**src/rtl/client_tx_sender_pkg.sv**
```systemverilog
// Shared types and defaults for the client TX sender.
// State encoding plus default IFG, retry and length-width constants.
package client_tx_sender_pkg;

  localparam logic [7:0] IFG_DELAY_DEF = 8'd12;
  localparam int         MAX_RETRY_DEF = 15;
  localparam int         LEN_W_DEF     = 11;

  typedef enum logic [2:0] {
    IDLE     = 3'd0,
    PREFETCH = 3'd1,
    WAIT_ACK = 3'd2,
    STREAM   = 3'd3,
    GAP      = 3'd4
  } state_e;

endpackage

```
**src/rtl/client_tx_sender_if.sv**
```systemverilog
// Frame-source, frame-buffer and MAC client signals of the TX sender.
// master = sender side, slave = source/buffer/MAC side.
interface client_tx_sender_if #(
  parameter int LEN_W = 11
) ();

  logic             frm_valid;
  logic [LEN_W-1:0] frm_len;
  logic             frm_abort;
  logic             frm_start;
  logic             frm_done;
  logic             frm_drop;
  logic [LEN_W-1:0] buf_addr;
  logic [7:0]       buf_data;
  logic [7:0]       clientemactxd;
  logic             clientemactxdvld;
  logic             emacclienttxack;
  logic             clientemactxunderrun;
  logic             emacclienttxcollision;
  logic             emacclienttxretransmit;
  logic [7:0]       clientemactxifgdelay;

  modport master (
    input  frm_valid, frm_len, frm_abort,
    input  buf_data,
    input  emacclienttxack,
    input  emacclienttxcollision,
    input  emacclienttxretransmit,
    output frm_start, frm_done, frm_drop,
    output buf_addr,
    output clientemactxd, clientemactxdvld,
    output clientemactxunderrun,
    output clientemactxifgdelay
  );

  modport slave (
    output frm_valid, frm_len, frm_abort,
    output buf_data,
    output emacclienttxack,
    output emacclienttxcollision,
    output emacclienttxretransmit,
    input  frm_start, frm_done, frm_drop,
    input  buf_addr,
    input  clientemactxd, clientemactxdvld,
    input  clientemactxunderrun,
    input  clientemactxifgdelay
  );

endinterface

```
**src/rtl/client_tx_retry_cnt.sv**
```systemverilog
// Per-frame retransmission counter.
// Saturates at MAX_RETRY and flags when the limit is reached.
module client_tx_retry_cnt #(
  parameter int MAX_RETRY = 15,
  parameter int W = (MAX_RETRY > 0) ? $clog2(MAX_RETRY + 1) : 1
) (
  input  logic clk_i,
  input  logic rst_i,
  input  logic clr_i,
  input  logic inc_i,
  output logic at_max_o
);

  logic [W-1:0] cnt_q, cnt_d;

  assign at_max_o = (cnt_q == W'(MAX_RETRY));

  // next count: clear on new frame, bump on retransmit
  always_comb begin
    cnt_d = cnt_q;
    if (clr_i) begin
      cnt_d = '0;
    end else if (inc_i && !at_max_o) begin
      cnt_d = cnt_q + W'(1);
    end
  end

  // count register
  always_ff @(posedge clk_i) begin
    if (rst_i) begin
      cnt_q <= '0;
    end else begin
      cnt_q <= cnt_d;
    end
  end

endmodule

```
**src/rtl/client_tx_sender.sv**
```systemverilog
// Streams frames from a byte buffer to an Ethernet MAC client port.
// Handles ack wait, collision retransmit, abort underrun and drop.
module client_tx_sender
  import client_tx_sender_pkg::*;
#(
  parameter logic [7:0] IFG_DELAY = IFG_DELAY_DEF,
  parameter int         MAX_RETRY = MAX_RETRY_DEF,
  parameter int         LEN_W     = LEN_W_DEF
) (
  input logic                txcoreclk,
  input logic                reset,
  client_tx_sender_if.master tx
);

  state_e           state_q, state_d;
  logic [LEN_W-1:0] len_q, len_d;
  logic [LEN_W-1:0] addr_q, addr_d;
  logic [7:0]       txd_q, txd_d;
  logic             dvld_q, dvld_d;
  logic             undr_q, undr_d;
  logic             start_q, start_d;
  logic             done_q, done_d;
  logic             drop_q, drop_d;
  logic             rc_clr, rc_inc, rc_max;
  logic             last;

  client_tx_retry_cnt #(
    .MAX_RETRY(MAX_RETRY)
  ) u_retry (
    .clk_i   (txcoreclk),
    .rst_i   (reset),
    .clr_i   (rc_clr),
    .inc_i   (rc_inc),
    .at_max_o(rc_max)
  );

  // buf_addr runs one ahead of the byte on the bus,
  // so the byte on the bus is the last one when it equals len
  assign last = (addr_q == len_q);

  // next-state and registered-output decode
  always_comb begin
    state_d = state_q;
    len_d   = len_q;
    addr_d  = addr_q;
    txd_d   = txd_q;
    dvld_d  = dvld_q;
    undr_d  = 1'b0;
    start_d = 1'b0;
    done_d  = 1'b0;
    drop_d  = 1'b0;
    rc_clr  = 1'b0;
    rc_inc  = 1'b0;
    unique case (state_q)
      IDLE: begin
        dvld_d = 1'b0;
        txd_d  = '0;
        addr_d = '0;
        // drop_q guard: the source needs a cycle to
        // withdraw a rejected zero-length request
        if (tx.frm_valid && !drop_q) begin
          if (tx.frm_len == '0) begin
            drop_d = 1'b1;
          end else begin
            start_d = 1'b1;
            len_d   = tx.frm_len;
            rc_clr  = 1'b1;
            state_d = PREFETCH;
          end
        end
      end
      PREFETCH: begin
        txd_d   = tx.buf_data;
        dvld_d  = 1'b1;
        addr_d  = LEN_W'(1);
        state_d = WAIT_ACK;
      end
      WAIT_ACK, STREAM: begin
        if (undr_q) begin
          dvld_d  = 1'b0;
          txd_d   = '0;
          addr_d  = '0;
          drop_d  = 1'b1;
          state_d = IDLE;
        end else if (tx.emacclienttxcollision) begin
          dvld_d = 1'b0;
          txd_d  = '0;
          addr_d = '0;
          if (tx.emacclienttxretransmit && !rc_max) begin
            rc_inc  = 1'b1;
            state_d = GAP;
          end else begin
            drop_d  = 1'b1;
            state_d = IDLE;
          end
        end else if (tx.frm_abort) begin
          undr_d = 1'b1;
        end else if (state_q == STREAM ||
                     tx.emacclienttxack) begin
          if (last) begin
            dvld_d  = 1'b0;
            txd_d   = '0;
            addr_d  = '0;
            done_d  = 1'b1;
            state_d = IDLE;
          end else begin
            txd_d   = tx.buf_data;
            addr_d  = addr_q + LEN_W'(1);
            state_d = STREAM;
          end
        end
      end
      GAP: begin
        dvld_d  = 1'b0;
        txd_d   = '0;
        addr_d  = '0;
        state_d = PREFETCH;
      end
      default: begin
        state_d = IDLE;
      end
    endcase
  end

  // state and output registers
  always_ff @(posedge txcoreclk) begin
    if (reset) begin
      state_q <= IDLE;
      len_q   <= '0;
      addr_q  <= '0;
      txd_q   <= '0;
      dvld_q  <= 1'b0;
      undr_q  <= 1'b0;
      start_q <= 1'b0;
      done_q  <= 1'b0;
      drop_q  <= 1'b0;
    end else begin
      state_q <= state_d;
      len_q   <= len_d;
      addr_q  <= addr_d;
      txd_q   <= txd_d;
      dvld_q  <= dvld_d;
      undr_q  <= undr_d;
      start_q <= start_d;
      done_q  <= done_d;
      drop_q  <= drop_d;
    end
  end

  assign tx.frm_start            = start_q;
  assign tx.frm_done             = done_q;
  assign tx.frm_drop             = drop_q;
  assign tx.buf_addr             = addr_q;
  assign tx.clientemactxd        = txd_q;
  assign tx.clientemactxdvld     = dvld_q;
  assign tx.clientemactxunderrun = undr_q;
  assign tx.clientemactxifgdelay = IFG_DELAY;

endmodule

```
**src/flat_wrapper.sv**
```systemverilog
// flat-port wrapper written by rule: the top's interface ports become plain ports
module client_tx_sender_flat import client_tx_sender_pkg::*;
#(
  parameter logic [7:0] IFG_DELAY = IFG_DELAY_DEF,
  parameter int         MAX_RETRY = MAX_RETRY_DEF,
  parameter int         LEN_W     = LEN_W_DEF
)
  (txcoreclk, reset, tx_frm_valid, tx_frm_len, tx_frm_abort, tx_buf_data, tx_emacclienttxack, tx_emacclienttxcollision, tx_emacclienttxretransmit, tx_frm_start, tx_frm_done, tx_frm_drop, tx_buf_addr, tx_clientemactxd, tx_clientemactxdvld, tx_clientemactxunderrun, tx_clientemactxifgdelay);
  client_tx_sender_if #(.LEN_W(LEN_W)) tx_i ();
  input logic txcoreclk;
  input logic reset;
  input wire logic [$bits(tx_i.frm_valid)-1:0] tx_frm_valid;
  input wire logic [$bits(tx_i.frm_len)-1:0] tx_frm_len;
  input wire logic [$bits(tx_i.frm_abort)-1:0] tx_frm_abort;
  input wire logic [$bits(tx_i.buf_data)-1:0] tx_buf_data;
  input wire logic [$bits(tx_i.emacclienttxack)-1:0] tx_emacclienttxack;
  input wire logic [$bits(tx_i.emacclienttxcollision)-1:0] tx_emacclienttxcollision;
  input wire logic [$bits(tx_i.emacclienttxretransmit)-1:0] tx_emacclienttxretransmit;
  output wire logic [$bits(tx_i.frm_start)-1:0] tx_frm_start;
  output wire logic [$bits(tx_i.frm_done)-1:0] tx_frm_done;
  output wire logic [$bits(tx_i.frm_drop)-1:0] tx_frm_drop;
  output wire logic [$bits(tx_i.buf_addr)-1:0] tx_buf_addr;
  output wire logic [$bits(tx_i.clientemactxd)-1:0] tx_clientemactxd;
  output wire logic [$bits(tx_i.clientemactxdvld)-1:0] tx_clientemactxdvld;
  output wire logic [$bits(tx_i.clientemactxunderrun)-1:0] tx_clientemactxunderrun;
  output wire logic [$bits(tx_i.clientemactxifgdelay)-1:0] tx_clientemactxifgdelay;
  assign tx_i.frm_valid = tx_frm_valid;
  assign tx_i.frm_len = tx_frm_len;
  assign tx_i.frm_abort = tx_frm_abort;
  assign tx_i.buf_data = tx_buf_data;
  assign tx_i.emacclienttxack = tx_emacclienttxack;
  assign tx_i.emacclienttxcollision = tx_emacclienttxcollision;
  assign tx_i.emacclienttxretransmit = tx_emacclienttxretransmit;
  assign tx_frm_start = tx_i.frm_start;
  assign tx_frm_done = tx_i.frm_done;
  assign tx_frm_drop = tx_i.frm_drop;
  assign tx_buf_addr = tx_i.buf_addr;
  assign tx_clientemactxd = tx_i.clientemactxd;
  assign tx_clientemactxdvld = tx_i.clientemactxdvld;
  assign tx_clientemactxunderrun = tx_i.clientemactxunderrun;
  assign tx_clientemactxifgdelay = tx_i.clientemactxifgdelay;
  client_tx_sender #(.IFG_DELAY(IFG_DELAY), .MAX_RETRY(MAX_RETRY), .LEN_W(LEN_W)) u_core (.txcoreclk(txcoreclk), .reset(reset), .tx(tx_i));
endmodule
```
**config.mk**
```make
export PLATFORM = asap7
export DESIGN_NAME = client_tx_sender_flat
export DESIGN_NICKNAME = d
export VERILOG_FILES = /design/src/rtl/client_tx_sender_pkg.sv /design/src/rtl/client_tx_sender_if.sv /design/src/rtl/client_tx_retry_cnt.sv /design/src/rtl/client_tx_sender.sv /design/src/flat_wrapper.sv
export SDC_FILE = /design/constraint.sdc
export NUM_CORES = 1
export LEC_CHECK = 0
export BUFFER_PORTS_ARGS = -buffer_cell BUFx2_ASAP7_75t_R
export CAP_MARGIN = 20
export CORE_MARGIN = 0.75
export CORE_UTILIZATION = 36
export CORNER = BC
export CTS_CLUSTER_DIAMETER = 15
export DETAILED_ROUTE_END_ITERATION = 6
export HOLD_SLACK_MARGIN = 6.0
export PLACE_DENSITY = 0.57
export SYNTH_ARGS = -nofsm -noshare
export SYNTH_HDL_FRONTEND = slang
export SYNTH_HIERARCHICAL = 1
export SYNTH_MINIMUM_KEEP_SIZE = 0
export SYNTH_SLANG_ARGS = --single-unit
export TNS_END_PERCENT = 100
```
**constraint.sdc**
```tcl
# times in ps, capacitances in fF
create_clock -name txcoreclk -period 391 [get_ports txcoreclk]
set_input_delay 0 -clock txcoreclk [delete_from_list [all_inputs] [get_ports txcoreclk]]
set_output_delay 0 -clock txcoreclk [all_outputs]
set_load 3 [all_outputs]
```
**asap7_excerpts/config.mk**
```make
# Excerpt of asap7/config.mk
# The design's config.mk overrides what is set with ?=.
export DONT_USE_CELLS          = *x1p*_ASAP7* *xp*_ASAP7*
export DONT_USE_CELLS          += SDF* ICG*
export IO_PLACER_H             ?= M4
export IO_PLACER_V             ?= M5
export PLACE_DENSITY ?= 0.60
export MIN_ROUTING_LAYER       ?= M2
export MIN_CLK_ROUTING_LAYER   ?= M4
export MAX_ROUTING_LAYER       ?= M7
```
**asap7_excerpts/tech.lef**
```lef
# Excerpt of asap7/lef/asap7_tech_1x_201209.lef
LAYER M1
  TYPE ROUTING ;
  DIRECTION VERTICAL ;
  PITCH 0.036 ;
  WIDTH 0.018 ;
END M1
LAYER M2
  TYPE ROUTING ;
  DIRECTION HORIZONTAL ;
  WIDTH 0.018 ;
  PITCH 0.045 0.036 ;
END M2
LAYER M3
  TYPE ROUTING ;
  DIRECTION VERTICAL ;
  PITCH 0.036 ;
  WIDTH 0.018 ;
END M3
LAYER M4
  TYPE ROUTING ;
  DIRECTION HORIZONTAL ;
  PITCH 0.048 ;
  WIDTH 0.024 ;
END M4
LAYER M5
  TYPE ROUTING ;
  DIRECTION VERTICAL ;
  PITCH 0.048 ;
  WIDTH 0.024 ;
END M5
LAYER M6
  TYPE ROUTING ;
  DIRECTION HORIZONTAL ;
  PITCH 0.064 ;
  WIDTH 0.032 ;
END M6
LAYER M7
  TYPE ROUTING ;
  DIRECTION VERTICAL ;
  PITCH 0.064 ;
  WIDTH 0.032 ;
  TYPE ROUTING ;
  DIRECTION VERTICAL ;
END M7
# Excerpt of asap7/lef/asap7sc7p5t_28_R_1x_220121a.lef
SITE asap7sc7p5t
  CLASS CORE ;
  SIZE 0.054 BY 0.270 ;
END asap7sc7p5t
```
**asap7_excerpts/setRC.tcl**
```tcl
# Excerpt of asap7/setRC.tcl
# kohm/um and fF/um, for estimates until the routed wires are extracted.
set_layer_rc -layer M2 -resistance 4.62311E-02 -capacitance 1.84542E-01
set_layer_rc -layer M3 -resistance 3.63251E-02 -capacitance 1.53955E-01
set_layer_rc -layer M4 -resistance 2.03083E-02 -capacitance 1.89434E-01
set_layer_rc -layer M5 -resistance 1.93005E-02 -capacitance 1.71593E-01
set_layer_rc -layer M6 -resistance 1.18619E-02 -capacitance 1.76146E-01
set_layer_rc -layer M7 -resistance 1.25311E-02 -capacitance 1.47030E-01
set_wire_rc -signal -resistance 3.23151E-02 -capacitance 1.73323E-01
set_wire_rc -clock -resistance 5.13971E-02 -capacitance 1.44549E-01
```
**asap7_excerpts/cells.lib**
```liberty
/* Excerpt of the cell library that the flow read, with its values unchanged. Cells: for some kinds
   of gate, the type with the most total area after synthesis of the first run. It also covers part
   of the worst setup path after synthesis of the first run. Some of that path's arcs have their
   delay table, with only the index points near the path's slews and loads. Where several tables fit
   an arc's edges, the slowest sets its delay; tables that set no delay on this path are left out.
   All files have the units and conditions of the first. Everything else is left out. */
/* asap7/lib/NLDM/asap7sc7p5t_AO_RVT_FF_nldm_211120.lib.gz */
library (asap7sc7p5t_AO_RVT_FF_nldm_211120) {
  delay_model : table_lookup;
  capacitive_load_unit (1,ff);
  leakage_power_unit : "1pW";
  time_unit : "1ps";
  voltage_unit : "1V";
  input_threshold_pct_fall : 50;
  input_threshold_pct_rise : 50;
  nom_temperature : 0;
  nom_voltage : 0.77;
  output_threshold_pct_fall : 50;
  output_threshold_pct_rise : 50;
  slew_lower_threshold_pct_fall : 10;
  slew_lower_threshold_pct_rise : 10;
  slew_upper_threshold_pct_fall : 90;
  slew_upper_threshold_pct_rise : 90;
  operating_conditions (PVT_0P77V_0C) {
    process : 1;
    temperature : 0;
    voltage : 0.77;
  }
  lu_table_template (delay_template_7x7_x1) {
    variable_1 : input_net_transition;
    variable_2 : total_output_net_capacitance;
  }
  cell (AO32x1_ASAP7_75t_R) {
    area : 0.11664;
    pin (Y) {
      direction : output;
      function : "(A1 * A2 * A3) + (B1 * B2)";
      timing () {
        related_pin : "A2";
        timing_sense : positive_unate;
        timing_type : combinational;
        when : "(A1 * A3 * B1 * !B2)";
        cell_rise (delay_template_7x7_x1) {
          index_1 ("5, 10, 20");
          index_2 ("2.88, 5.76");
          values ( \
            "23.8437, 31.8623", \
            "24.871, 32.8911", \
            "26.8521, 34.8816" \
          );
        }
      }
    }
    pin (A1) {
      direction : input;
      capacitance : 0.555933;
    }
    pin (A2) {
      direction : input;
      capacitance : 0.469737;
    }
    pin (A3) {
      direction : input;
      capacitance : 0.517448;
    }
    pin (B1) {
      direction : input;
      capacitance : 0.485909;
    }
    pin (B2) {
      direction : input;
      capacitance : 0.443089;
    }
  }
}
/* asap7/lib/NLDM/asap7sc7p5t_INVBUF_RVT_FF_nldm_220122.lib.gz */
library (asap7sc7p5t_INVBUF_RVT_FF_nldm_211120) {
  lu_table_template (delay_template_7x7_x1) {
    variable_1 : input_net_transition;
    variable_2 : total_output_net_capacitance;
  }
  cell (BUFx3_ASAP7_75t_R) {
    area : 0.08748;
    pin (Y) {
      direction : output;
      function : "A";
      timing () {
        related_pin : "A";
        timing_sense : positive_unate;
        timing_type : combinational;
        cell_rise (delay_template_7x7_x1) {
          index_1 ("10, 20, 40");
          index_2 ("5.76, 11.52");
          values ( \
            "17.6644, 22.9715", \
            "20.3944, 25.6585", \
            "24.0605, 29.4169" \
          );
        }
      }
    }
    pin (A) {
      direction : input;
      capacitance : 0.693513;
    }
  }
  cell (INVx1_ASAP7_75t_R) {
    area : 0.04374;
    leakage_power () {
      value : 32.6162;
    }
    pin (Y) {
      direction : output;
      function : "!A";
    }
    pin (A) {
      direction : input;
      capacitance : 0.683716;
    }
  }
  cell (INVx2_ASAP7_75t_R) {
    area : 0.05832;
    pin (Y) {
      direction : output;
      function : "!A";
      timing () {
        related_pin : "A";
        timing_sense : negative_unate;
        timing_type : combinational;
        cell_rise (delay_template_7x7_x1) {
          index_1 ("20, 40");
          index_2 ("1.44, 2.88, 5.76");
          values ( \
            "8.25895, 11.2629, 15.8389", \
            "10.978, 14.9511, 21.1601" \
          );
        }
      }
    }
    pin (A) {
      direction : input;
      capacitance : 1.32045;
    }
  }
}
/* asap7/lib/NLDM/asap7sc7p5t_OA_RVT_FF_nldm_211120.lib.gz */
library (asap7sc7p5t_OA_RVT_FF_nldm_211120) {
  lu_table_template (delay_template_7x7_x1) {
    variable_1 : input_net_transition;
    variable_2 : total_output_net_capacitance;
  }
  cell (OA211x2_ASAP7_75t_R) {
    area : 0.11664;
    leakage_power () {
      value : 109.87;
    }
    pin (Y) {
      direction : output;
      function : "(A1 * B * C) + (A2 * B * C)";
    }
    pin (A1) {
      direction : input;
      capacitance : 0.541166;
    }
    pin (A2) {
      direction : input;
      capacitance : 0.570419;
    }
    pin (B) {
      direction : input;
      capacitance : 0.437017;
    }
    pin (C) {
      direction : input;
      capacitance : 0.447261;
    }
  }
  cell (OA21x2_ASAP7_75t_R) {
    area : 0.10206;
    pin (Y) {
      direction : output;
      function : "(A1 * B) + (A2 * B)";
      timing () {
        related_pin : "A2";
        timing_sense : positive_unate;
        timing_type : combinational;
        cell_rise (delay_template_7x7_x1) {
          index_1 ("20, 40");
          index_2 ("2.88, 5.76");
          values ( \
            "21.8512, 26.2193", \
            "25.6471, 30.0836" \
          );
        }
      }
    }
    pin (A1) {
      direction : input;
      capacitance : 0.618357;
    }
    pin (A2) {
      direction : input;
      capacitance : 0.64849;
    }
    pin (B) {
      direction : input;
      capacitance : 0.636321;
    }
  }
  cell (OA31x2_ASAP7_75t_R) {
    area : 0.2187;
    pin (Y) {
      direction : output;
      function : "(A1 * B1) + (A2 * B1) + (A3 * B1)";
      timing () {
        related_pin : "A2";
        timing_sense : positive_unate;
        timing_type : combinational;
        cell_rise (delay_template_7x7_x1) {
          index_1 ("5, 10, 20");
          index_2 ("1.44, 2.88");
          values ( \
            "19.4808, 22.2113", \
            "20.7572, 23.5001", \
            "23.7169, 26.425" \
          );
        }
      }
    }
    pin (A1) {
      direction : input;
      capacitance : 0.976859;
    }
    pin (A2) {
      direction : input;
      capacitance : 0.981166;
    }
    pin (A3) {
      direction : input;
      capacitance : 1.15869;
    }
    pin (B1) {
      direction : input;
      capacitance : 0.556164;
    }
  }
}
/* asap7/lib/NLDM/asap7sc7p5t_SIMPLE_RVT_FF_nldm_211120.lib.gz */
library (asap7sc7p5t_SIMPLE_RVT_FF_nldm_250407) {
  lu_table_template (delay_template_7x7) {
    variable_1 : input_net_transition;
    variable_2 : total_output_net_capacitance;
  }
  cell (AND3x1_ASAP7_75t_R) {
    area : 0.08748;
    cell_leakage_power : 64.4823;
    leakage_power () {
      value : 64.4823;
    }
    pin (Y) {
      direction : output;
      function : "(A * B * C)";
    }
    pin (A) {
      direction : input;
      capacitance : 0.653322;
    }
    pin (B) {
      direction : input;
      capacitance : 0.612447;
    }
    pin (C) {
      direction : input;
      capacitance : 0.645417;
    }
  }
  cell (AND4x1_ASAP7_75t_R) {
    area : 0.10206;
    pin (Y) {
      direction : output;
      function : "(A * B * C * D)";
      timing () {
        related_pin : "C";
        timing_sense : positive_unate;
        timing_type : combinational;
        cell_rise (delay_template_7x7) {
          index_1 ("10, 20, 40");
          index_2 ("0.72, 1.44");
          values ( \
            "21.9798, 24.868", \
            "23.4164, 26.2972", \
            "25.615, 28.5882" \
          );
        }
      }
    }
    pin (A) {
      direction : input;
      capacitance : 0.65759;
    }
    pin (B) {
      direction : input;
      capacitance : 0.613859;
    }
    pin (C) {
      direction : input;
      capacitance : 0.612111;
    }
    pin (D) {
      direction : input;
      capacitance : 0.630056;
    }
  }
}
/* asap7/lib/NLDM/asap7sc7p5t_SEQ_RVT_FF_nldm_220123.lib */
library (asap7sc7p5t_SEQ_RVT_FF_nldm_220123) {
  lu_table_template (delay_template_7x7) {
    variable_1 : input_net_transition;
    variable_2 : total_output_net_capacitance;
  }
  cell (DFFHQNx1_ASAP7_75t_R) {
    area : 0.2916;
    leakage_power () {
      value : 150.698;
    }
    pin (QN) {
      direction : output;
      function : "IQN";
      timing () {
        related_pin : "CLK";
        timing_sense : non_unate;
        timing_type : rising_edge;
        cell_fall (delay_template_7x7) {
          index_1 ("5, 10");
          index_2 ("1.44, 2.88, 5.76");
          values ( \
            "35.789, 41.5655, 50.4255", \
            "37.3171, 43.095, 51.954" \
          );
        }
      }
    }
    pin (CLK) {
      direction : input;
      capacitance : 0.52201;
    }
    pin (D) {
      direction : input;
      capacitance : 0.62135;
    }
    ff (IQN,IQNN) {
      clocked_on : "CLK";
      next_state : "!D";
    }
  }
}
```
The excerpt's cells in the synthesized netlist of the first run
{ "synth_cell_usage": {"columns": ["cell", "count", "total_area_um2"], "rows": [
  ["DFFHQNx1", 42, 12.247],
  ["OA211x2", 17, 1.983],
  ["AND3x1", 20, 1.750],
  ["INVx1", 38, 1.662],
  ["AO32x1", 11, 1.283],
  ["AND4x1", 9, 0.919],
  ["OA31x2", 4, 0.875],
  ["OA21x2", 5, 0.510],
  ["BUFx3", 2, 0.175],
  ["INVx2", 2, 0.117],
  ["types not in the excerpt (29)", 115, 13.049],
  ["total", 265, 34.569]
]} }

Worst setup path after synthesis of the first run, arc by arc
No wires, ideal clock.
{ "synth_launch": {"kind": "register to register", "launch_clk_at_ps": 0.0} }
{ "synth_arcs": {"columns": ["cell", "pins", "edges", "input_transition_ps", "fanout", "load_cap_fF", "cell_delay_ps"], "rows": [
  ["DFFHQNx1", "CLK -> QN", "rise -> fall", 0.0, 6, 4.81, 46.0],
  ["INVx2", "A -> Y", "fall -> rise", 33.8, 5, 2.77, 13.5],
  ["AO32x1", "A2 -> Y", "rise -> rise", 16.3, 6, 4.04, 29.4],
  ["OA21x2", "A2 -> Y", "rise -> rise", 28.6, 6, 3.79, 24.9],
  ["BUFx3", "A -> Y", "rise -> rise", 15.8, 10, 7.24, 20.6],
  ["AND4x1", "C -> Y", "rise -> rise", 17.7, 1, 0.97, 24.1],
  ["OA31x2", "A2 -> Y", "rise -> rise", 12.2, 1, 0.62, 19.9]
]} }
{ "synth_path_end": {"t_arrival_ps": 178.3, "t_required_ps": 375.9, "path_slack_ps": 197.6} }

==> flow_summary.rst, run 1 <==
.. list-table::
   :header-rows: 1

   * - Metric
     - Value
   * - Result of the run
     - finished, final reports clean
   * - Clock tree from TritonCTS
     - built
   * - Average instance area after synthesis
     - 0.1304 sq um
   * - Startpoint of the worst-slack reg-to-reg timing path
     - u_core/state_q[2]
   * - Yosys synthesis warning count
     - 34
   * - Area share of the largest cell type after synthesis
     - 0.3543
   * - Hold wc startpoint
     - tx_frm_valid
   * - Switching power
     - 0.1497 mW
   * - CP startpoint kind
     - register
   * - Final net count
     - 406
   * - Dominant delay contributor by cell family on the critical path
     - compound AO/OA/AOI/OAI gates
   * - Share of cells above drive strength 1
     - 0.5118
   * - Clock slew at the register clock pins of the worst setup and hold paths
     - 31 ps
   * - Residual DRC
     - 0
   * - Via count of the first global-routing pass
     - 2576
   * - Instance count of the mapped netlist
     - 265
   * - Slack of the worst reg-to-reg path
     - 164 ps
   * - Top post-synthesis cells by area
     - DFFHQNx1_ASAP7_75t_R 35%, OA211x2_ASAP7_75t_R 5.7%, AND3x1_ASAP7_75t_R 5.1%
   * - Top achievable clock speed
     - 4402 MHz
   * - Number of cells on the worst reg-to-reg path
     - 5
   * - Worst slew slack as a fraction of its limit
     - 0.7014
   * - Number of max-slew violations in the final report
     - 0
   * - Number of antenna diodes
     - 0
   * - Worst-case hold path end point
     - u_core/tx.frm_start
   * - Global-route usage over all layers
     - 0.06945
   * - Clock Power Share
     - 0.264
   * - Total Neg Setup Slack
     - 0 ps
   * - Number of vias in the routed layout
     - 2775
   * - Dominant cell by count in the synthesized netlist
     - DFFHQNx1_ASAP7_75t_R
   * - Number of primary I/O pins
     - 58
   * - Ys async rst share
     - 0
   * - Largest area contributor in the netlist
     - DFFHQNx1_ASAP7_75t_R
   * - CTS Hold Buffers Added
     - 72
   * - Cell at the root of the clock tree
     - BUFx2_ASAP7_75t_R
   * - Max Clock Skew
     - 3.959 ps
   * - Worst slew pin tran
     - 95.56 ps
   * - Longest Clk Path Bufs
     - 2
   * - Routed wire length
     - 706 um
   * - Wire length per cell after detailed routing
     - 1.558 um
   * - Area added between synthesis and finish
     - 30.20%
   * - Number of clock buffers inserted by TritonCTS
     - 5
   * - Hold violation total from the final report
     - 0
   * - Fraction of power consumed by combinational cells
     - 0.322
   * - Count of non-filler cells in the finished layout
     - 453
   * - Sum of net half-perimeters after detailed placement
     - 499.3 um
   * - Number of rows in the core area
     - 36
   * - Final worst path period share
     - 0.5809
   * - RSZ-0062 raised after global routing
     - no
   * - Distinct cell type count after synthesis
     - 39
   * - Mapped cell area
     - 34.57 sq um
   * - Power density over cell area
     - 11080 mW/mm^2
   * - Max stage delay cell, worst path
     - DFFHQNx1_ASAP7_75t_R
   * - Detail Route Antenna Nets
     - 0
   * - Final critical path time including I/O delays and setup
     - 227.1 ps
   * - Total Die Area
     - 127.7 sq um
   * - Buffers & Inverters on Critical Path
     - 1
   * - Number of maximum-capacitance constraint violations
     - 0
   * - Pin count of the biggest net entering global routing
     - 25
   * - Post-synthesis sequential element count
     - 42
   * - Highest fanout seen on the critical path
     - 18
   * - Main synth FF type
     - DFFHQNx1_ASAP7_75t_R
   * - Detail-routed via count per cell
     - 6.126
   * - First-pass GRT wire length
     - 1.136 mm
   * - WHS Path Cells
     - 5
   * - Worst hold-check path type
     - primary input to register
   * - Largest voltage drop on the vdd net
     - 2532 uV
   * - Final setup vio count
     - 0
   * - Post-cts gate resize count
     - 0
   * - Cells traversed along the worst timing path
     - INVx1 -> OR4x1 -> OAI21x1 -> AO22x2 -> OA211x2
   * - Detailed router's first-iteration violation count
     - 42
   * - Portion of total power attributed to sequential cells
     - 0.414
   * - Input/output buffers
     - 49
   * - Chip Height
     - 11.30 um
   * - Cells after DPL
     - 373
   * - Crit path kind
     - register to register
   * - Most frequent cells after synthesis
     - 42 x DFFHQNx1_ASAP7_75t_R, 38 x INVx1_ASAP7_75t_R, 20 x AND3x1_ASAP7_75t_R
   * - H-tree levels
     - 2
   * - Capturing element type of the critical path
     - register
   * - Worst-skew pair later-pin latency
     - 41 ps
   * - Reg-to-reg endpoint
     - u_core/tx.buf_addr[3]
   * - Length of the first detailed-routing pass in iterations
     - 4
   * - Width of the die
     - 11.30 um
   * - Initial Utilization
     - 0.3639
   * - Req. time, crit path
     - 424 ps
   * - Num Clock Sinks
     - 42
   * - LEAKAGE
     - 27.85 nW
   * - Data arrival time of the critical path
     - 260 ps
   * - GPL Wtd Cong
     - 0.5539
   * - Area of the core region
     - 95.00 sq um
   * - Total internal power
     - 0.3490 mW
   * - Switching power as a share of total power
     - 0.3002
   * - Post-CTS Setup Bufs
     - 0
   * - Largest stage delay on the critical path
     - 58 ps
   * - Sequential fraction of the synthesis area
     - 0.3543
   * - Gr ovfl total
     - 0
-- worst register-to-register path: cells and delay by family, from the launching register on --
kind,cells,stage delay (ps)
buf+inv,1,14
simple gates,1,36
flops,1,58
compound gates,3,111
-- routing by layer --
metal | track usage | routed length [um] | vias up
M1 | - | - | 1137
M3 | 0.1437 | 351 | 133
M6 | 0 | 0 | 0
M5 | 0.01644 | 23 | 0
M7 | 0 | 0 | -
M4 | 0.01873 | 42 | 45
M2 | 0.1577 | 289 | 1460
-- registers in the layout (all words and copies together) (netlist names) --
register                        count
u_core/len_q                       11
u_core/tx.buf_addr                 11
u_core/tx.clientemactxd             8
u_core/u_retry/cnt_q                4
u_core/state_q                      3
u_core/tx.clientemactxdvld          1
u_core/tx.clientemactxunderrun      1
u_core/tx.frm_done                  1
u_core/tx.frm_drop                  1
u_core/tx.frm_start                 1
-- worst max-delay path by stage --
stage / from / endpoint / cells after the start
6_report: u_core/state_q[2] / u_core/tx.buf_addr[3] / 5
5_1_grt: u_core/state_q[2] / u_core/tx.buf_addr[3] / 5
4_1_cts: u_core/state_q[2] / u_core/tx.buf_addr[3] / 5
3_5_place_dp: u_core/state_q[2] / u_core/tx.buf_addr[3] / 5
3_3_place_gp: u_core/state_q[2] / u_core/tx.buf_addr[3] / 5
2_1_floorplan: u_core/state_q[1] / u_core/tx.buf_addr[1] / 6
-- per-stage QoR --
step | area (sq um) | total power, mW | worst slack [ps] | hold WS, ps | util
floorplan | 34.83 | 0.3364 | 197.6 | -4.735 | -
global placement | 38.62 | 0.3503 | 167.3 | 14.21 | 0.4065
detailed placement | 38.62 | 0.3513 | 164.5 | 14.08 | 0.4065
CTS | 45.01 | 0.5006 | 163.2 | 8.793 | 0.4738
global route | 45.01 | 0.5139 | 154.5 | 7.816 | 0.4738
finish | 45.01 | 0.4987 | 163.9 | 9.676 | 0.4738
-- cells by family (layout without fill, tap and decap cells) --
family	after synthesis	count (layout)	share of synthesized area
and+or+nand+nor	86	86	0.2412
buffers and inverters	60	170	0.1084
AOI/OAI and AO/OA	55	55	0.2003
DFF	42	42	0.3543
xor gates and xnor gates	20	20	0.09321
other	2	8	0.002531
-- cell usage in the layout, fill, tap and decap left out, types with 2 or more instances in the layout --
cell type and n:
AOI211x1_ASAP7_75t_R 5, TIELOx1_ASAP7_75t_R 6, AOI21x1_ASAP7_75t_R 2, AND3x1_ASAP7_75t_R 20
DFFHQNx1_ASAP7_75t_R 42, INVx1_ASAP7_75t_R 38, OA31x2_ASAP7_75t_R 4, OR4x1_ASAP7_75t_R 8
OAI21x1_ASAP7_75t_R 3, BUFx2_ASAP7_75t_R 126, TIEHIx1_ASAP7_75t_R 2, OR2x2_ASAP7_75t_R 3
AO21x1_ASAP7_75t_R 6, AO32x1_ASAP7_75t_R 11, NOR2x1_ASAP7_75t_R 5, OR3x1_ASAP7_75t_R 4
AND5x1_ASAP7_75t_R 3, OA21x2_ASAP7_75t_R 5, XNOR2x2_ASAP7_75t_R 9, AND4x1_ASAP7_75t_R 9
NAND2x1_ASAP7_75t_R 16, NOR3x1_ASAP7_75t_R 2, AND2x2_ASAP7_75t_R 9, OA211x2_ASAP7_75t_R 17
XOR2x2_ASAP7_75t_R 10, INVx2_ASAP7_75t_R 2
-- power groups by stage --
stage	clock network [mW]	logic [mW]	registers (mW)
2_1_floorplan	0	0.127	0.209
3_3_place_gp	0	0.138	0.212
3_5_place_dp	0	0.139	0.212
4_1_cts	0.134	0.161	0.206
5_1_grt	0.138	0.168	0.208
6_report	0.132	0.161	0.206
-- layout make-up --
type | count | area, sq um
clock buffer | 7 | 1.035
clock inverter | 1 | 0.1021
fill | 524 | 49.99
inverter | 40 | 1.779
multi-input combinational | 161 | 18.49
sequential | 42 | 12.25
tap | 72 | 2.100
tie | 8 | 0.3499
timing repair buffer | 122 | 8.908
Power figures use the tool's default switching activity.
==> run 2, diff against run 1 <==
clock period = 220 ps   (was 391 ps; I/O delays follow)
==> flow_summary.rst, run 2 (same netlist as run 1, synthesis figures left out) <==
.. list-table::
   :header-rows: 1

   * - Metric
     - Value
   * - RSZ-0062 raised after global routing
     - no
   * - Detailed router's first-iteration violation count
     - 63
   * - Buffers & Inverters on Critical Path
     - 0
   * - Clock slew at the register clock pins of the worst setup and hold paths
     - 32 ps
   * - Number of vias in the routed layout
     - 2821
   * - First-pass GRT wire length
     - 1.199 mm
   * - Crit path kind
     - register to register
   * - Grt peak-use layer
     - M2
   * - Sum of net half-perimeters after detailed placement
     - 533 um
   * - Detail-routed via count per cell
     - 6.028
   * - Dominant delay contributor by cell family on the critical path
     - flip-flops
   * - Slack of the worst reg-to-reg path
     - 16 ps
   * - Cells traversed along the worst timing path
     - XOR2x1 -> OR4x1 -> OR3x1 -> AO22x2 -> OA211x2
   * - Length of the first detailed-routing pass in iterations
     - 3
   * - Share of cells above drive strength 1
     - 0.5303
   * - Max stage delay cell, worst path
     - DFFHQNx1_ASAP7_75t_R
   * - Worst slew slack as a fraction of its limit
     - 0.7670
   * - Pre-CTS WS
     - 16.54 ps
   * - Worst-skew pair later-pin latency
     - 42 ps
   * - Input/output buffers
     - 49
   * - Final setup vio count
     - 0
   * - Capturing element type of the critical path
     - register
   * - Largest stage delay on the critical path
     - 63 ps
   * - Clock Power Share
     - 0.226
   * - Highest fanout seen on the critical path
     - 9
   * - Cell at the root of the clock tree
     - BUFx2_ASAP7_75t_R
   * - CP startpoint kind
     - register
   * - Number of clock buffers inserted by TritonCTS
     - 5
   * - Data arrival time of the critical path
     - 244 ps
   * - Switching power as a share of total power
     - 0.3037
   * - Req. time, crit path
     - 260 ps
   * - Total Die Area
     - 127.7 sq um
   * - Highest-count cells in the layout ignoring fill and taps
     - 126 x BUFx2_ASAP7_75t_R, 42 x DFFHQNx1_ASAP7_75t_R, 38 x INVx1_ASAP7_75t_R
   * - Total of fill cells in the finished design
     - 538
   * - Worst slew pin tran
     - 74.55 ps
   * - Detail Route Antenna Nets
     - 0
   * - Switching power
     - 0.2614 mW
   * - Final critical path time including I/O delays and setup
     - 203.6 ps
   * - Num Clock Sinks
     - 42
   * - Fraction of power consumed by combinational cells
     - 0.353
   * - Residual DRC
     - 0
   * - Hold violation total from the final report
     - 0
   * - Initial Utilization
     - 0.3639
   * - Number of maximum-capacitance constraint violations
     - 0
   * - Portion of total power attributed to sequential cells
     - 0.421
   * - Wire length per cell after detailed routing
     - 1.564 um
   * - Longest Clk Path Bufs
     - 2
   * - Area added between synthesis and finish
     - 33.49%
   * - Top achievable clock speed
     - 4911 MHz
   * - Via count of the first global-routing pass
     - 2775
   * - Routing usage on M4
     - 0.02099
   * - Number of max-slew violations in the final report
     - 0
   * - Power density over cell area
     - 18650 mW/mm^2
   * - Area of the core region
     - 95.00 sq um
   * - GPL Wtd Cong
     - 0.5380
   * - Number of primary I/O pins
     - 58
   * - Largest voltage drop on the vdd net
     - 3691 uV
   * - H-tree levels
     - 2
   * - Width of the die
     - 11.30 um
   * - Post-cts gate resize count
     - 0
   * - Cells after DPL
     - 388
   * - Count of non-filler cells in the finished layout
     - 468
   * - Global-route usage over all layers
     - 0.07429
   * - Worst hold-check path type
     - primary input to register
   * - Final net count
     - 421
   * - M2 track demand over resource
     - 0.1604
   * - Final worst setup slack
     - 16.39 ps
   * - Post-CTS Setup Bufs
     - 0
   * - LEAKAGE
     - 29.62 nW
   * - Commonest non-fill, non-tap cell in the layout
     - BUFx2_ASAP7_75t_R
   * - Total Neg Setup Slack
     - 0 ps
   * - Total power of the final layout
     - 0.8606 mW
   * - Result of the run
     - finished, final reports clean
   * - Number of rows in the core area
     - 36
   * - M3 Track Usage GR
     - 0.1591
   * - Max Clock Skew
     - 5.412 ps
   * - Clock tree from TritonCTS
     - built
   * - Chip Height
     - 11.30 um
   * - Routed wire length
     - 732 um
   * - Number of antenna diodes
     - 0
   * - Gr ovfl total
     - 0
   * - Total internal power
     - 0.5992 mW
   * - Pin count of the biggest net entering global routing
     - 18
   * - Final worst path period share
     - 0.9255
==> run 2: changes by cell type in the layout (fill, tap and decap cells not counted), sizes merged <==
cell,previous run,this run
BUF,129,144
==> run 2: cell type report <==
class                      count  area (sq um)  area share
clock buffer                   7        0.8311     0.01801
tap                           72         2.100     0.04550
sequential                    42         12.25      0.2654
inverter                      40         1.779     0.03855
clock inverter                 1       0.07290    0.001580
multi-input combinational    161         18.49      0.4006
timing repair buffer         137         10.28      0.2227
tie                            8        0.3499    0.007583
==> run 2: routing by layer <==
layer	wire [um]	part of all wire	vias up
M3	374	0.51	129
M4	48	0.066	41
M6	0	0	0
M5	25	0.034	0
M2	284	0.39	1483
M1	-	-	1168
M7	0	0	-
==> run 2: repair_timing <==
| item | 4_1_cts | 5_1_grt |
|---|---|---|
| hold buffers | 72 | 0 |
| endpoints found under the setup margin | 0 | 0 |
| endpoints found under the hold margin | 30 | 0 |
==> run 2: power groups by stage <==
stage | clock network, mW | registers (mW) | logic (mW)
5_1_grt | 0.205 | 0.364 | 0.317
3_3_place_gp | 0 | 0.373 | 0.263
3_5_place_dp | 0 | 0.373 | 0.264
4_1_cts | 0.197 | 0.362 | 0.303
6_report | 0.195 | 0.362 | 0.304
2_1_floorplan | 0 | 0.372 | 0.226
==> run 2: final timing paths <==
kind,depth (start not counted),from,to
worst max-delay path,5,u_core/tx.buf_addr[0],u_core/tx.buf_addr[3]
worst min-delay path,4,tx_emacclienttxack,u_core/tx.frm_done
worst max register to register,5,u_core/tx.buf_addr[0],u_core/tx.buf_addr[3]
worst min register to register,1,u_core/u_retry/cnt_q[3],u_core/u_retry/cnt_q[3]
==> run 2: worst register-to-register path, stage by stage (launching register included) <==
cell                  delay (ps)
DFFHQNx1_ASAP7_75t_R          63
XOR2x1_ASAP7_75t_R            29
OR4x1_ASAP7_75t_R             31
OR3x1_ASAP7_75t_R             26
AO22x2_ASAP7_75t_R            25
OA211x2_ASAP7_75t_R           28
==> run 2: metrics by stage <==
step	hold WS, ps	area [sq um]	util
detailed placement	13.64	39.99	0.4210
global route	8.524	46.15	0.4857
global placement	13.47	39.99	0.4210
floorplan	-4.735	34.83	-
CTS	8.922	46.15	0.4857
finish	8.558	46.15	0.4857
==> run 3, diff against run 2 <==
BUFFER_PORTS_ARGS = default   (was -buffer_cell BUFx2_ASAP7_75t_R)
DONT_BUFFER_PORTS = 1   (was default)
PLACE_DENSITY = 0.52   (was 0.57)
==> flow_summary.rst, run 3 (same netlist as run 1, synthesis figures left out) <==
.. list-table::
   :header-rows: 1

   * - Metric
     - Value
   * - Post-detailed-placement cell area
     - 36.68 sq um
   * - Power density over cell area
     - 19150 mW/mm^2
   * - Cells traversed along the worst timing path
     - INVx2 -> AND3x1 -> AND4x1 -> BUFx2 -> INVx1 -> OR4x2 -> AOI21x1 -> BUFx2
   * - Final critical path time including I/O delays and setup
     - 211.2 ps
   * - Num Clock Sinks
     - 42
   * - Area of the core region
     - 95.00 sq um
   * - Sum of net half-perimeters after detailed placement
     - 533.4 um
   * - Buffers & Inverters on Critical Path
     - 4
   * - Max Clock Skew
     - 4.686 ps
   * - Longest Clk Path Bufs
     - 2
   * - Dominant delay contributor by cell family on the critical path
     - simple AND/OR/NAND/NOR gates
   * - Startpoint of the worst-slack reg-to-reg timing path
     - u_core/state_q[1]
   * - Number of maximum-capacitance constraint violations
     - 0
   * - Worst-skew pair later-pin latency
     - 42 ps
   * - Capturing element type of the critical path
     - register
   * - Number of vias in the routed layout
     - 2766
   * - Width of the die
     - 11.30 um
   * - Number of clock buffers inserted by TritonCTS
     - 5
   * - Final worst setup slack
     - 8.821 ps
   * - Worst slew slack as a fraction of its limit
     - 0.8457
   * - Area added between synthesis and finish
     - 29.40%
   * - RSZ-0062 raised after global routing
     - no
   * - Detailed router's first-iteration violation count
     - 52
   * - Initial Utilization
     - 0.3639
   * - Global-route usage over all layers
     - 0.07562
   * - First-pass GRT wire length
     - 1.230 mm
   * - Number of max-slew violations in the final report
     - 0
   * - Clock slew at the register clock pins of the worst setup and hold paths
     - 32 ps
   * - Length of the first detailed-routing pass in iterations
     - 4
   * - Pre-CTS WS
     - 23.40 ps
   * - Total Die Area
     - 127.7 sq um
   * - Final non-filler cell area
     - 44.73 sq um
   * - Hold violation total from the final report
     - 0
   * - Largest voltage drop on the vdd net
     - 4345 uV
   * - Commonest non-fill, non-tap cell in the layout
     - BUFx2_ASAP7_75t_R
   * - Final worst path period share
     - 0.9599
   * - LEAKAGE
     - 28.68 nW
   * - Post-CTS Setup Bufs
     - 0
   * - Detail Route Antenna Nets
     - 0
   * - Highest-count cells in the layout ignoring fill and taps
     - 103 x BUFx2_ASAP7_75t_R, 42 x DFFHQNx1_ASAP7_75t_R, 38 x INVx1_ASAP7_75t_R
   * - Total Neg Setup Slack
     - 0 ps
   * - Input/output buffers
     - 0
   * - Number of antenna diodes
     - 0
   * - Number of primary I/O pins
     - 58
   * - Share of cells above drive strength 1
     - 0.5053
   * - Final net count
     - 401
   * - Critical Path Start
     - u_core/state_q[1]
   * - H-tree levels
     - 2
   * - Top achievable clock speed
     - 4735 MHz
   * - Max stage delay cell, worst path
     - DFFHQNx1_ASAP7_75t_R
   * - Detail-routed via count per cell
     - 6.174
   * - Worst hold-check path type
     - primary input to register
   * - Largest stage delay on the critical path
     - 56 ps
   * - Top cell by count, worst path
     - BUFx2_ASAP7_75t_R
   * - Chip Height
     - 11.30 um
   * - Clock tree from TritonCTS
     - built
   * - Data arrival time of the critical path
     - 245 ps
   * - Req. time, crit path
     - 254 ps
   * - Highest fanout seen on the critical path
     - 6
   * - Cell at the root of the clock tree
     - BUFx2_ASAP7_75t_R
   * - Crit path kind
     - register to register
   * - Result of the run
     - finished, final reports clean
   * - GPL Wtd Cong
     - 0.5431
   * - Hold wc startpoint
     - tx_emacclienttxcollision
   * - Gr ovfl total
     - 0
   * - CP startpoint kind
     - register
   * - Total power of the final layout
     - 0.8567 mW
   * - Total of fill cells in the finished design
     - 520
   * - Via count of the first global-routing pass
     - 2725
   * - Routed wire length
     - 762 um
   * - Number of rows in the core area
     - 36
   * - Pin count of the biggest net entering global routing
     - 21
   * - Residual DRC
     - 0
   * - Wire length per cell after detailed routing
     - 1.701 um
   * - Final setup vio count
     - 0
   * - Worst slew pin tran
     - 49.37 ps
[run 3: changes by cell type in the layout (fill, tap and decap cells not counted), sizes merged]
cell / change
BUF: -20
[run 3: layer usage]
layer  vias to the layer above  routed length, um  track usage  share of wire
M1                        1128                  -            -              -
M2                        1455                311       0.1733           0.41
M3                         138                366       0.1529           0.48
M4                          45                 56      0.02326          0.073
M5                           0                 27      0.01779          0.035
M6                           0                  0            0              0
M7                           -                  0            0              0
[run 3: path summary, 6_finish.rpt]
kind                                end  slack (ps)  depth (start not counted)
min reg2reg     u_core/u_retry/cnt_q[2]          49                          1
min          u_core/tx.clientemactxdvld           9                          4
max             u_core/u_retry/cnt_q[3]           9                          8
max reg2reg     u_core/u_retry/cnt_q[3]           9                          8
[run 3: metrics by stage]
step | utilization | hold slack (ps) | std cells
detailed placement | 0.3861 | -3.802 | 342
floorplan | - | -4.735 | 271
global placement | 0.3861 | -4.007 | 342
finish | 0.4708 | 8.741 | 448
global route | 0.4708 | 7.932 | 448
CTS | 0.4708 | 7.833 | 448
[run 3: area by class of cell]
| cell class | instances | area [sq um] | share of cell area |
|---|---|---|---|
| Sequential cell | 42 | 12.25 | 0.2738 |
| Multi-Input combinational cell | 161 | 18.49 | 0.4133 |
| Tie cell | 8 | 0.3499 | 0.007823 |
| Clock buffer | 7 | 0.8311 | 0.01858 |
| Tap cell | 72 | 2.100 | 0.04694 |
| Timing Repair Buffer | 117 | 8.865 | 0.1982 |
| Inverter | 40 | 1.779 | 0.03977 |
| Clock inverter | 1 | 0.07290 | 0.001630 |
[run 3: report_power, final]
part           leakage [nW]  internal (mW)  switching (mW)
combinational          21.1          0.163           0.132
sequential             6.87          0.335          0.0299
clock                 0.723         0.0952           0.102
total                  28.7          0.593           0.264
[run 3: repair_timing]
action | CTS | global route
resized for setup | 0 | 0
hold endpoints to repair | 35 | 0
hold buffers | 98 | 0
[run 3: worst reg2reg max path, stage delays in order, from the launching register on]
cell                  delay (ps)
DFFHQNx1_ASAP7_75t_R          56
INVx2_ASAP7_75t_R             16
AND3x1_ASAP7_75t_R            20
AND4x1_ASAP7_75t_R            23
BUFx2_ASAP7_75t_R             18
INVx1_ASAP7_75t_R             14
OR4x2_ASAP7_75t_R             33
AOI21x1_ASAP7_75t_R            9
BUFx2_ASAP7_75t_R             14
